[src/rtl/fetch_pkg.sv]
// Shared types and constants for the instruction fetch stage.
package fetch_pkg;

    localparam logic [31:0] MEM_BASE = 32'h0100_0000;
    localparam int          INSN_W   = 32;
    localparam logic [31:0] PC_STEP  = 32'd4;
    localparam logic [31:0] NOP      = 32'h0000_0013;

    typedef struct packed {
        logic [31:0]       pc;
        logic [INSN_W-1:0] insn;
    } fetch_entry_t;

endpackage

[src/rtl/fetch_queue_if.sv]
// Fetch-stage bus bundle: imem request/response, decode handshake and redirect.
interface fetch_queue_if;
    import fetch_pkg::*;

    logic              mem_req_valid;
    logic              mem_req_ready;
    logic [31:0]       mem_req_addr;
    logic              mem_resp_valid;
    logic [INSN_W-1:0] mem_resp_data;
    logic              insn_valid;
    logic              insn_ready;
    logic [INSN_W-1:0] insn;
    logic [31:0]       insn_pc;
    logic              redirect_valid;
    logic [31:0]       redirect_pc;

    modport master (
        output mem_req_valid, mem_req_addr, insn_valid, insn, insn_pc,
        input  mem_req_ready, mem_resp_valid, mem_resp_data, insn_ready,
               redirect_valid, redirect_pc
    );

    modport slave (
        input  mem_req_valid, mem_req_addr, insn_valid, insn, insn_pc,
        output mem_req_ready, mem_resp_valid, mem_resp_data, insn_ready,
               redirect_valid, redirect_pc
    );

endinterface

[src/rtl/sync_fifo.sv]
// Single-clock FIFO with synchronous flush; head data reads as zero when empty.
module sync_fifo #(
    parameter int WIDTH = 64,
    parameter int DEPTH = 4
) (
    input  logic                   clock,
    input  logic                   reset,
    input  logic                   push,
    input  logic [WIDTH-1:0]       push_data,
    input  logic                   pop,
    input  logic                   flush,
    output logic [$clog2(DEPTH):0] count,
    output logic [WIDTH-1:0]       head_data
);
    localparam int AW = $clog2(DEPTH);
    localparam int CW = AW + 1;

    logic [WIDTH-1:0] mem [DEPTH];
    logic [AW-1:0]    rd_ptr;
    logic [AW-1:0]    wr_ptr;
    logic             do_pop;

    assign do_pop    = pop && (count != '0);
    assign head_data = (count != '0) ? mem[rd_ptr] : '0;

    always_ff @(posedge clock or posedge reset) begin
        if (reset) begin
            rd_ptr <= '0;
            wr_ptr <= '0;
            count  <= '0;
        end else if (flush) begin
            rd_ptr <= '0;
            wr_ptr <= '0;
            count  <= '0;
        end else begin
            assert (!(push && !do_pop && count == CW'(DEPTH)));
            if (push)   wr_ptr <= wr_ptr + AW'(1);
            if (do_pop) rd_ptr <= rd_ptr + AW'(1);
            count <= count + CW'(push) - CW'(do_pop);
        end
    end

    // Storage needs no reset: head_data is masked while count is zero.
    always_ff @(posedge clock) begin
        if (push && !flush) mem[wr_ptr] <= push_data;
    end

endmodule

[src/rtl/fetch_queue.sv]
// Instruction fetch stage: sequential imem requests under a credit cap, response
// buffering with PCs, and redirect flush that drops stale in-flight responses.
module fetch_queue
    import fetch_pkg::*;
#(
    parameter logic [31:0] RESET_PC = MEM_BASE,
    parameter int          DEPTH    = 4
) (
    input logic           clock,
    input logic           reset,
    fetch_queue_if.master bus
);
    localparam int CW = $clog2(DEPTH) + 1;

    logic [31:0]  fetch_pc;
    logic [31:0]  resp_pc;
    logic [31:0]  target_pc;
    logic [CW-1:0] count;
    logic [CW-1:0] outstanding;
    logic [CW-1:0] drop_cnt;
    logic [CW:0]   credit_used;
    logic          req_fire;
    logic          dropping;
    logic          push;
    logic          pop;
    fetch_entry_t  push_entry;
    fetch_entry_t  head_entry;
    logic [$bits(fetch_entry_t)-1:0] head_data;

    // Entries plus in-flight requests never exceed DEPTH, so a push always fits.
    assign credit_used       = {1'b0, count} + {1'b0, outstanding};
    assign bus.mem_req_valid = !reset && !bus.redirect_valid
                               && (credit_used < (CW+1)'(DEPTH));
    assign bus.mem_req_addr  = fetch_pc;
    assign req_fire          = bus.mem_req_valid && bus.mem_req_ready;

    assign dropping   = (drop_cnt != '0);
    assign push       = bus.mem_resp_valid && !bus.redirect_valid && !dropping;
    assign pop        = bus.insn_valid && bus.insn_ready;
    assign push_entry = '{pc: resp_pc, insn: bus.mem_resp_data};
    assign target_pc  = {bus.redirect_pc[31:2], 2'b00};

    assign head_entry     = fetch_entry_t'(head_data);
    assign bus.insn_valid = (count != '0);
    assign bus.insn       = head_entry.insn;
    assign bus.insn_pc    = head_entry.pc;

    always_ff @(posedge clock or posedge reset) begin
        if (reset) begin
            fetch_pc    <= RESET_PC;
            resp_pc     <= RESET_PC;
            outstanding <= '0;
            drop_cnt    <= '0;
        end else begin
            assert (!(bus.mem_resp_valid && outstanding == '0));
            if (bus.redirect_valid) begin
                // Everything still in flight after this cycle belongs to the old path.
                fetch_pc    <= target_pc;
                resp_pc     <= target_pc;
                outstanding <= outstanding - CW'(bus.mem_resp_valid);
                drop_cnt    <= outstanding - CW'(bus.mem_resp_valid);
            end else begin
                if (req_fire) fetch_pc <= fetch_pc + PC_STEP;
                if (push)     resp_pc  <= resp_pc + PC_STEP;
                outstanding <= outstanding + CW'(req_fire) - CW'(bus.mem_resp_valid);
                if (bus.mem_resp_valid && dropping) drop_cnt <= drop_cnt - CW'(1);
            end
        end
    end

    sync_fifo #(
        .WIDTH ($bits(fetch_entry_t)),
        .DEPTH (DEPTH)
    ) u_fifo (
        .clock     (clock),
        .reset     (reset),
        .push      (push),
        .push_data (push_entry),
        .pop       (pop),
        .flush     (bus.redirect_valid),
        .count     (count),
        .head_data (head_data)
    );

endmodule

[src/flat_wrapper.sv]
// flat-port wrapper written by rule: the top's interface ports become plain ports
module fetch_queue_flat import fetch_pkg::*;
#(
    parameter logic [31:0] RESET_PC = MEM_BASE,
    parameter int          DEPTH    = 4
)
  (clock, reset, bus_mem_req_valid, bus_mem_req_addr, bus_insn_valid, bus_insn, bus_insn_pc, bus_mem_req_ready, bus_mem_resp_valid, bus_mem_resp_data, bus_insn_ready, bus_redirect_valid, bus_redirect_pc);
  fetch_queue_if bus_i ();
  input logic clock;
  input logic reset;
  output wire logic [$bits(bus_i.mem_req_valid)-1:0] bus_mem_req_valid;
  output wire logic [$bits(bus_i.mem_req_addr)-1:0] bus_mem_req_addr;
  output wire logic [$bits(bus_i.insn_valid)-1:0] bus_insn_valid;
  output wire logic [$bits(bus_i.insn)-1:0] bus_insn;
  output wire logic [$bits(bus_i.insn_pc)-1:0] bus_insn_pc;
  input wire logic [$bits(bus_i.mem_req_ready)-1:0] bus_mem_req_ready;
  input wire logic [$bits(bus_i.mem_resp_valid)-1:0] bus_mem_resp_valid;
  input wire logic [$bits(bus_i.mem_resp_data)-1:0] bus_mem_resp_data;
  input wire logic [$bits(bus_i.insn_ready)-1:0] bus_insn_ready;
  input wire logic [$bits(bus_i.redirect_valid)-1:0] bus_redirect_valid;
  input wire logic [$bits(bus_i.redirect_pc)-1:0] bus_redirect_pc;
  assign bus_mem_req_valid = bus_i.mem_req_valid;
  assign bus_mem_req_addr = bus_i.mem_req_addr;
  assign bus_insn_valid = bus_i.insn_valid;
  assign bus_insn = bus_i.insn;
  assign bus_insn_pc = bus_i.insn_pc;
  assign bus_i.mem_req_ready = bus_mem_req_ready;
  assign bus_i.mem_resp_valid = bus_mem_resp_valid;
  assign bus_i.mem_resp_data = bus_mem_resp_data;
  assign bus_i.insn_ready = bus_insn_ready;
  assign bus_i.redirect_valid = bus_redirect_valid;
  assign bus_i.redirect_pc = bus_redirect_pc;
  fetch_queue #(.RESET_PC(RESET_PC), .DEPTH(DEPTH)) u_core (.clock(clock), .reset(reset), .bus(bus_i));
endmodule
[config.mk]
export PLATFORM = asap7
export DESIGN_NAME = fetch_queue_flat
export DESIGN_NICKNAME = d
export VERILOG_FILES = /design/src/rtl/fetch_pkg.sv /design/src/rtl/fetch_queue_if.sv /design/src/rtl/sync_fifo.sv /design/src/rtl/fetch_queue.sv /design/src/flat_wrapper.sv
export SDC_FILE = /design/constraint.sdc
export NUM_CORES = 1
export LEC_CHECK = 0
export BUFFER_PORTS_ARGS = -buffer_cell BUFx2_ASAP7_75t_R
export CORE_MARGIN = 1
export CORE_UTILIZATION = 35
export CORNER = TC
export CTS_CLUSTER_DIAMETER = 10
export CTS_CLUSTER_SIZE = 16
export DETAILED_ROUTE_END_ITERATION = 16
export PLACE_DENSITY = 0.65
export SLEW_MARGIN = 30
export SYNTH_ARGS = -nofsm -noshare
export SYNTH_HDL_FRONTEND = slang
export SYNTH_SLANG_ARGS = --single-unit
[constraint.sdc]
# times in ps, capacitances in fF
create_clock -name clock -period 440 [get_ports clock]
set_input_delay 44 -clock clock [delete_from_list [all_inputs] [get_ports clock]]
set_output_delay 44 -clock clock [all_outputs]
set_load 0.5 [all_outputs]
==> impl_metrics.toml, run 1 <==
[status]
status = "complete, no violations"

[worst_setup_path]
path_max_fanout = 78
crit_chain = "BUFx6f > OA211x2 > OA21x2 > BUFx2"
slowest_stage = "DFFASRHQNx1"
path_delay_family = "compound AO/OA/AOI/OAI gates"
r2r_cells = 6
critPathKind = "reg -> out"
crit_path_end_kind = "output port"
crit_path_max_incr_delay_ps = 80
r2r_end = "u_core.u_fifo.mem[2][7]"
start_kind = "flop"
crit_buf_inv = 2
r2r_setup_slack_ps = 76
r2r-start = "u_core.drop_cnt[1]"
cp_data_required_time_ps = 396
worstPathArrival_ps = 382

[cells_and_area]
area_delta_synth_final_pct = 15.4
final_common_cell = "BUFx2"
fin_nets = 2135
mostFrequentLayoutCells = "BUFx2, DFFHQNx1, NAND2x1, AO21x1, INVx1"
drive_gt1_share_pct = 41.1
num_antenna_cells = 0
final_area_um2 = 267
final_core_util_pct = 41.1
final_cells = 2310

[placed_design]
place_congestion = 0.557
placed_cells_incl_taps = 2121
postPlaceCellArea_um2 = 246
dp_hpwl_um = 3180
io_buffers = 161

[cts]
cts_inserted_buffers = 24
h-tree-depth = 1
clk_pin_slew_ps = 16
clock_sinks = 321
clk_latency_ps = 97
cts_tree = "done"
cts-root-buf = "BUFx8"
cts_max_path_buffers = 3

[synthesis]
synthesis.instances = 1769
syn_area_um2 = 232
ys_ff_latch = 321
post_synth.cell_area_avg_um2 = 0.131
synth_top_cell_by_area = "DFFHQNx1"
synth_comb_area_leader = "compound AO/OA/AOI/OAI gates"
yosys.area_share.adder_pct = 0.176
post-synth-top-area-fraction_pct = 31.2
synth_compound_area_share_pct = 25.4
synth_simple_gate_area_share_pct = 20.9
yosys_warnings = 1
yosys-top-cells-area = "DFFHQNx1, DFFASRHQNx1, NAND2x1"
synth_xor_area_share_pct = 2.36
synth.yosys.seq_area_share_pct = 43.2
synth.lib_cells_used.distinct = 40

[power_and_ir_drop]
p_leak_uw = 0.240
power.internal_uw = 2330
p_sw_share_pct = 30.5
power.switching_uw = 1020
pwr-share-clk_pct = 21.5
ir_drop_mv = 4.77
comb_power_share_pct = 38.4
powerDensity_nw_per_um2 = 12500
p_seq_share_pct = 40.1

[sta]
worst_pin_slew_ps = 196
finalSetupViolations = 0
fin_worst_skew_ps = 9.85
fmax_ghz = 2.35
slew_viol_final = 0
setup_tns_ps = 0
rsz0062_at_grt = "no"
post-route-min-period_ps = 426
period_share_pct = 96.9
hold_violations = 0
whs_ps = 4.04
relSlewSlack_pct = 38.7

[flow_run]
cap_violations = 0

[global_routing]
grt_pass1_vias = 15400
grt_max_degree = 173
grt-ovfl-total = 0
grt_usage_pct = 7.85
grt_pass1_wl_um = 7970

[worst_hold_path]
hold_path.class = "in -> reg"
hold_end = "u_core.bus.mem_req_addr[28]"
hold_start = "bus_redirect_pc[28]"
holdPathStages = 4

[drt]
wire_per_inst_um = 2.25
firstDrtPassIters = 5
drt_iter0_markers = 388
drc = 0
final_antenna_net_count = 0
vias_per_cell = 7.21
num_vias = 16700
totalWireLength_um = 5200

[floorplanning]
rows = 94
core_um2 = 651
dieHeight_um = 27.7
fp.dieArea_um2 = 768
die_w_um = 27.7
io_pins = 168
start_util_pct = 35.6
power groups by stage:
stage	Clock (µW)	Combinational [µW]	Sequential, µW
after detailed placement	0	1240	1370
after floorplan	0	959	1340
after global placement	0	1230	1360
after global routing	757	1360	1360
after CTS	732	1260	1340
final	722	1290	1340
flip-flops by register name (all words and copies together), names as in the netlist:
name,cells
u_core.u_fifo.count,3
u_core.resp_pc,30
u_core.drop_cnt,3
u_core.u_fifo.mem,248
u_core.u_fifo.wr_ptr,2
u_core.outstanding,3
u_core.u_fifo.rd_ptr,2
u_core.bus.mem_req_addr,30
cell usage after synthesis:
cell	number
AOI21x1	61
OR4x1	19
AND5x1	1
NOR2x1	80
TIELOx1	1
AND4x1	7
NAND2x1	199
AND3x1	18
OR5x1	9
XNOR2x1	1
FAx1	2
BUFx6f	2
AO222x2	1
DFFASRHQNx1	73
TIEHIx1	1
XOR2x2	17
DFFHQNx1	248
NOR3x1	3
AO221x1	7
OAI21x1	22
OA211x2	129
INVx1	168
AO31x2	5
OR3x1	28
AO22x1	3
OA21x2	125
OR2x2	16
AO211x2	1
OR2x4	1
AO21x1	182
AOI211x1	2
AND2x2	156
BUFx3	13
BUFx4f	1
AO32x1	16
XNOR2x2	16
OR4x2	2
OAI22x1	1
BUFx2	130
NAND3x1	2
cell families (layout without fill, tap and decap cells):
logic type | count (synthesis) | after routing
adders and majority gates | 2 | 2
DFF | 321 | 321
AOI/OAI and AO/OA | 555 | 555
xor gates and xnor gates | 34 | 34
buffers and inverters | 314 | 544
other | 2 | 77
and+or+nand+nor | 541 | 541
stage by stage:
stage,setup slack (ps),power (µW)
6_report,13.8,3350
5_1_grt,4.68,3470
3_3_place_gp,85.9,2590
3_5_place_dp,82.5,2600
4_1_cts,1.24,3340
2_1_floorplan,103,2300
worst min-delay path, delay by kind of cell:
kind	cells	cell delay (ps)
buffers and inverters	2	34
AOI/OAI and AO/OA	2	38
layer usage:
metal,routed length (µm),track usage [%],vias to the layer above
M1,-,-,6387
M5,108,1.15,0
M7,0,0,-
M4,494,2.22,114
M3,2500,15.9,894
M6,0,0,0
M2,2090,18.9,9257
worst max path at each step:
| stage | startpoint | to | slack [ps] | cells past startpoint |
|---|---|---|---|---|
| 6_report | u_core.u_fifo.rd_ptr[0] | bus_insn[28] | 14 | 4 |
| 5_1_grt | u_core.u_fifo.count[1] | bus_insn[23] | 5 | 4 |
| 4_1_cts | u_core.u_fifo.count[1] | bus_insn[23] | 1 | 4 |
| 3_5_place_dp | u_core.resp_pc[3] | u_core.resp_pc[30] | 83 | 5 |
| 3_3_place_gp | u_core.resp_pc[3] | u_core.resp_pc[30] | 86 | 5 |
| 2_1_floorplan | u_core.u_fifo.count[1] | u_core.u_fifo.count[2] | 103 | 8 |
what timing repair did:
item / CTS / global route
setup buffers: 0 / 3
hold endpoints to repair: 232 / 6
endpoints found under the setup margin: 0 / 61
hold buffers: 139 / 6
gates resized for setup: 0 / 7
area by class of cell:
cell class                 count  area [µm²]
sequential                   321         100
multi-input combinational   1132         113
inverter                     168        7.38
clock buffer                  35        8.56
tap                          236        6.88
timing repair buffer         339        27.3
clock inverter                 2       0.452
tie                           77        3.37
fill                        3121         384
Power figures use the tool's default switching activity.
==> run 2, diff against run 1 <==
--- a/config.mk
+++ b/config.mk
@@ -13,7 +13,8 @@
 export CTS_CLUSTER_SIZE = 16
 export DETAILED_ROUTE_END_ITERATION = 16
 export PLACE_DENSITY = 0.65
-export SLEW_MARGIN = 30
+export RECOVER_POWER = 50
+export SLEW_MARGIN = 20
 export SYNTH_ARGS = -nofsm -noshare
 export SYNTH_HDL_FRONTEND = slang
 export SYNTH_SLANG_ARGS = --single-unit
==> impl_metrics.toml, run 2 (synthesis gave the netlist of run 1 again) <==
[floorplanning]
core_um2 = 651
start_util_pct = 35.6
dieHeight_um = 27.7
io_pins = 168
die_w_um = 27.7
fp.dieArea_um2 = 768
rows = 94

[worst_setup_path]
critPathKind = "reg -> out"
start_kind = "flop"
r2r-start = "u_core.resp_pc[3]"
path_max_fanout = 76
crit_chain = "BUFx24 > BUFx16f > NAND2x1 > OA211x2 > OA21x2 > BUFx3"
crit_path_max_incr_delay_ps = 73
crit_start = "u_core.u_fifo.rd_ptr[0]"
slowest_stage = "DFFASRHQNx1"
worstPathArrival_ps = 404
crit_path_end_kind = "output port"
cp_data_required_time_ps = 396

[sta]
finalSetupViolations = 16
slew_viol_final = 44
hold_violations = 0
fin_worst_skew_ps = 9.66
setup_ws_ps = -8.46
relSlewSlack_pct = -17.0
post-route-min-period_ps = 448
fmax_ghz = 2.23
rsz0062_at_grt = "yes"
worst_pin_slew_ps = 374
whs_ps = 4.24
period_share_pct = 102

[worst_hold_path]
hold_path.class = "in -> reg"
hold_start = "bus_redirect_pc[21]"

[cts]
cts-root-buf = "BUFx8"
cts_tree = "done"
cts_max_path_buffers = 3
clock_sinks = 321
h-tree-depth = 1
cts_inserted_buffers = 24
clk_pin_slew_ps = 14
clk_latency_ps = 97
postCtsSetupBuffers = 0

[global_routing]
grt_usage_pct = 7.85
grt_max_degree = 173
grt_pass1_vias = 15400
grt_pass1_wl_um = 7970
grt-ovfl-total = 0

[cells_and_area]
fin_nets = 2132
num_antenna_cells = 0
final_common_cell = "BUFx2"
largest-register = "u_core.u_fifo.mem"
area_delta_synth_final_pct = 15.2
drive_gt1_share_pct = 40.9
final_cells = 2307
largest_reg_flops = 248
mostFrequentLayoutCells = "BUFx2, DFFHQNx1, NAND2x1, AO21x1, INVx1"

[drt]
wire_per_inst_um = 2.25
drc = 0
num_vias = 16700
drt_iter0_markers = 338
vias_per_cell = 7.23
firstDrtPassIters = 4
totalWireLength_um = 5180
final_antenna_net_count = 0

[flow_run]
cap_violations = 0

[status]
failed_checks = "max-slew violations, negative setup slack"
status = "finished, violations left"

[placed_design]
placed_cells_incl_taps = 2121
place_congestion = 0.557
io_buffers = 161
dp_hpwl_um = 3180

[power_and_ir_drop]
ir_drop_mv = 5.32
powerDensity_nw_per_um2 = 12500
p_leak_uw = 0.239
## run 2: final timing paths
check	depth (start not counted)	end	slack, ps
worst max-delay path	6	bus_insn_pc[17]	-8
worst min-delay path	4	u_core.resp_pc[21]	4
worst max register to register	5	u_core.resp_pc[30]	75
worst min register to register	1	u_core.u_fifo.mem[0][40]	53
max in group asynchronous	4	u_core.resp_pc[6]	180
min in group asynchronous	3	u_core.u_fifo.count[1]	65
## run 2: layout make-up
type	count	area (µm²)
Timing Repair Buffer	336	26.8
Fill cell	3117	384
Multi-Input combinational cell	1132	113
Tie cell	77	3.37
Clock inverter	2	0.452
Sequential cell	321	100
Clock buffer	35	8.56
Tap cell	236	6.88
Inverter	168	7.36
## run 2: timing repair
action,in CTS,in global routing
hold endpoints to repair,232,6
resized for setup,0,13
hold buffers,139,6
endpoints found under the setup margin,0,61
## run 2: routing by layer
layer | GRT usage [%] | part of all wire (%) | wire (µm)
M7 | 0 | 0 | 0
M6 | 0 | 0 | 0
M5 | 1.15 | 2.1 | 107
M4 | 2.22 | 10 | 528
M3 | 15.9 | 48 | 2480
M2 | 18.9 | 40 | 2060
## run 2: through the flow
stage / total power (µW) / worst slack [ps] / TNS, ps / util (%) / area (µm²)
2_1_floorplan: 2300 / 103 / 0 / - / 235
3_3_place_gp: 2590 / 85.9 / 0 / 37.7 / 246
3_5_place_dp: 2600 / 82.5 / 0 / 37.7 / 246
4_1_cts: 3340 / 1.24 / 0 / 40.7 / 265
5_1_grt: 3470 / -15.7 / -307 / 41.0 / 267
6_report: 3350 / -8.46 / -73.7 / 41.0 / 267
## run 2: critical path: cells and delay by family, from the launching register on
kind                   cells  cell delay, ps
buffers and inverters      3             117
AO/OA/AOI/OAI              2              48
AND/OR/NAND/NOR            1              15
flip-flops                 1              73
## run 2: power breakdown
part	internal [µW]	switching (µW)
registers	1190	159
logic	735	545
clock network	404	318
total	2320	1020
==> run 3, diff against run 2 <==
--- a/config.mk
+++ b/config.mk
@@ -5,6 +5,7 @@
 export SDC_FILE = /design/constraint.sdc
 export NUM_CORES = 1
 export LEC_CHECK = 0
+export ABC_AREA = 1
 export BUFFER_PORTS_ARGS = -buffer_cell BUFx2_ASAP7_75t_R
 export CORE_MARGIN = 1
 export CORE_UTILIZATION = 35
==> impl_metrics.toml, run 3 <==
[drt]
totalWireLength_um = 5240
num_vias = 16400
vias_per_cell = 7.08
drt_iter0_markers = 364
drc = 0
firstDrtPassIters = 4
final_antenna_net_count = 0
wire_per_inst_um = 2.26

[cts]
ctsResizeCount = 0
clock_sinks = 321
cts_tree = "done"
h-tree-depth = 1
cts-root-buf = "BUFx8"
cts_inserted_buffers = 24
cts_hold_buf = 95
clk_pin_slew_ps = 17
clk_latency_ps = 98
cts_max_path_buffers = 3
postCtsSetupBuffers = 0

[worst_setup_path]
r2r-start = "u_core.drop_cnt[0]"
r2r_end = "u_core.u_fifo.mem[1][12]"
r2r_cells = 8
crit_top_cell = "AO21x1"
start_kind = "flop"
slowest_stage = "DFFASRHQNx1"
r2r_setup_slack_ps = 14
path_max_fanout = 126
worstPathArrival_ps = 389
critPathKind = "reg -> out"
cp_data_required_time_ps = 396
crit_path_end_kind = "output port"
crit_chain = "BUFx6f > AO21x1 > AO21x1 > AOI21x1 > BUFx2"
crit_path_max_incr_delay_ps = 71

[synthesis]
post_synth.cell_area_avg_um2 = 0.132
synth-main-ff-cell = "DFFHQNx1"
synth.lib_cells_used.distinct = 40
synth_common_cells = "AO21x1, NOR2x1, DFFHQNx1, AO21x2, INVx1"
ys_ff_latch = 321
yosysMostFrequentCell = "AO21x1"
post-synth-top-area-fraction_pct = 30.3
yosys-top-cells-area = "DFFHQNx1, AO21x1, NOR2x1"
synthArstFlopShare_pct = 22.7
synth_top_cell_by_area = "DFFHQNx1"
synth.yosys.seq_area_share_pct = 41.8
syn_area_um2 = 239
yosys_warnings = 1
synthesis.instances = 1807

[power_and_ir_drop]
p_leak_uw = 0.216
powerDensity_nw_per_um2 = 12700
ir_drop_mv = 5.24

[cells_and_area]
largest-register = "u_core.u_fifo.mem"
num_antenna_cells = 0
drive_gt1_share_pct = 26.6
largest_reg_flops = 248
area_delta_synth_final_pct = 11.1
fin_nets = 2139
fill_cells = 3223
final_common_cell = "AO21x1"
mostFrequentLayoutCells = "AO21x1, NOR2x1, BUFx2, DFFHQNx1, AO21x2"

[floorplanning]
core_um2 = 676
die_w_um = 28.1
io_pins = 168
rows = 96
dieHeight_um = 28.1
fp.dieArea_um2 = 791
start_util_pct = 35.4

[sta]
fin_worst_skew_ps = 11.8
finalSetupViolations = 0
slew_viol_final = 74
hold_violations = 0
worst_pin_slew_ps = 336
post-route-min-period_ps = 433
fmax_ghz = 2.31
setup_ws_ps = 6.63
rsz0062_at_grt = "no"
setup_tns_ps = 0
period_share_pct = 98.5
relSlewSlack_pct = -4.98

[status]
failed_checks = "max-slew violations"
status = "finished, violations left"

[global_routing]
grt-ovfl-total = 0
grt_max_degree = 127
grt_pass1_wl_um = 8170
grt_usage_pct = 7.82
grt_pass1_vias = 15500

[placed_design]
io_buffers = 161
dp_hpwl_um = 3490
dp_slack_ps = 73.1
place_congestion = 0.551

[worst_hold_path]
hold_end = "u_core.drop_cnt[1]"
holdPathStages = 4
hold_path.class = "in -> reg"
hold_start = "bus_mem_resp_valid"

[flow_run]
cap_violations = 0
-- run 3: changes by cell type after synthesis, moves of 66 or more --
cell / delta
NAND2x1: -121
OA211x2: -128
AO21x1: +233
AND2x2: -116
OA21x2: -96
NOR2x1: +249
INVx1: -75
BUFx2: -66
AO21x2: +127
-- run 3: cell type report --
type | instances | area, µm² | share of cell area [%]
multi-input cells | 1261 | 120 | 45.2
clock inverters | 3 | 0.583 | 0.220
repair buffers | 284 | 22.1 | 8.34
well taps | 241 | 7.03 | 2.65
clock buffers | 32 | 7.93 | 2.99
flip-flops and latches | 321 | 100 | 37.7
tie cells | 77 | 3.37 | 1.27
inverters | 98 | 4.37 | 1.65
-- run 3: where the power goes --
group	switching [µW]	leakage, µW	internal [µW]
registers	167	0.0666	1200
logic	628	0.137	691
clock network	320	0.0127	377
total	1110	0.216	2270
-- run 3: per-stage QoR --
stage	cells	util [%]	hold WS, ps	power, µW	area, µm²
2_1_floorplan	1882	-	51.5	2410	242
3_3_place_gp	2187	37.1	62.8	2690	251
3_5_place_dp	2187	37.1	64.2	2710	251
4_1_cts	2317	39.4	0.0856	3410	267
5_1_grt	2317	39.3	0.878	3510	266
6_report	2317	39.3	2.08	3380	266
-- run 3: how the worst max path moves through the flow --
stage | cells after the start | end | start
after floorplan | 9 | u_core.outstanding[2] | reset
after global placement | 8 | u_core.u_fifo.mem[2][9] | u_core.drop_cnt[0]
after detailed placement | 8 | u_core.u_fifo.mem[2][28] | u_core.drop_cnt[0]
after CTS | 5 | bus_insn_pc[6] | u_core.u_fifo.rd_ptr[0]
after global routing | 5 | bus_insn_pc[19] | u_core.u_fifo.rd_ptr[0]
final | 5 | bus_insn_pc[6] | u_core.u_fifo.rd_ptr[0]
-- run 3: kinds of logic after synthesis --
kind of cell	count (synthesis)	share of synthesized area, %
and+or+nand+nor	522	19.8
adders and majority gates	2	0.171
other	2	0.0366
DFF	321	41.8
AOI/OAI and AO/OA	713	28.9
xor gates and xnor gates	24	1.62
buffers and inverters	223	7.62
-- run 3: layer usage --
metal	wire length (µm)	global-route usage [%]	vias to the layer above
M1	-	-	6436
M2	2220	19.5	9070
M3	2470	15.6	788
M4	425	1.77	104
M5	123	1.17	2
M6	0	0	0
M7	0	0	-
-- run 3: worst max-delay path, delay by kind of cell, from the launching register on --
| kind | cells | cell delay [ps] |
|---|---|---|
| AOI/OAI and AO/OA | 3 | 90 |
| buffers and inverters | 2 | 85 |
| DFF | 1 | 71 |
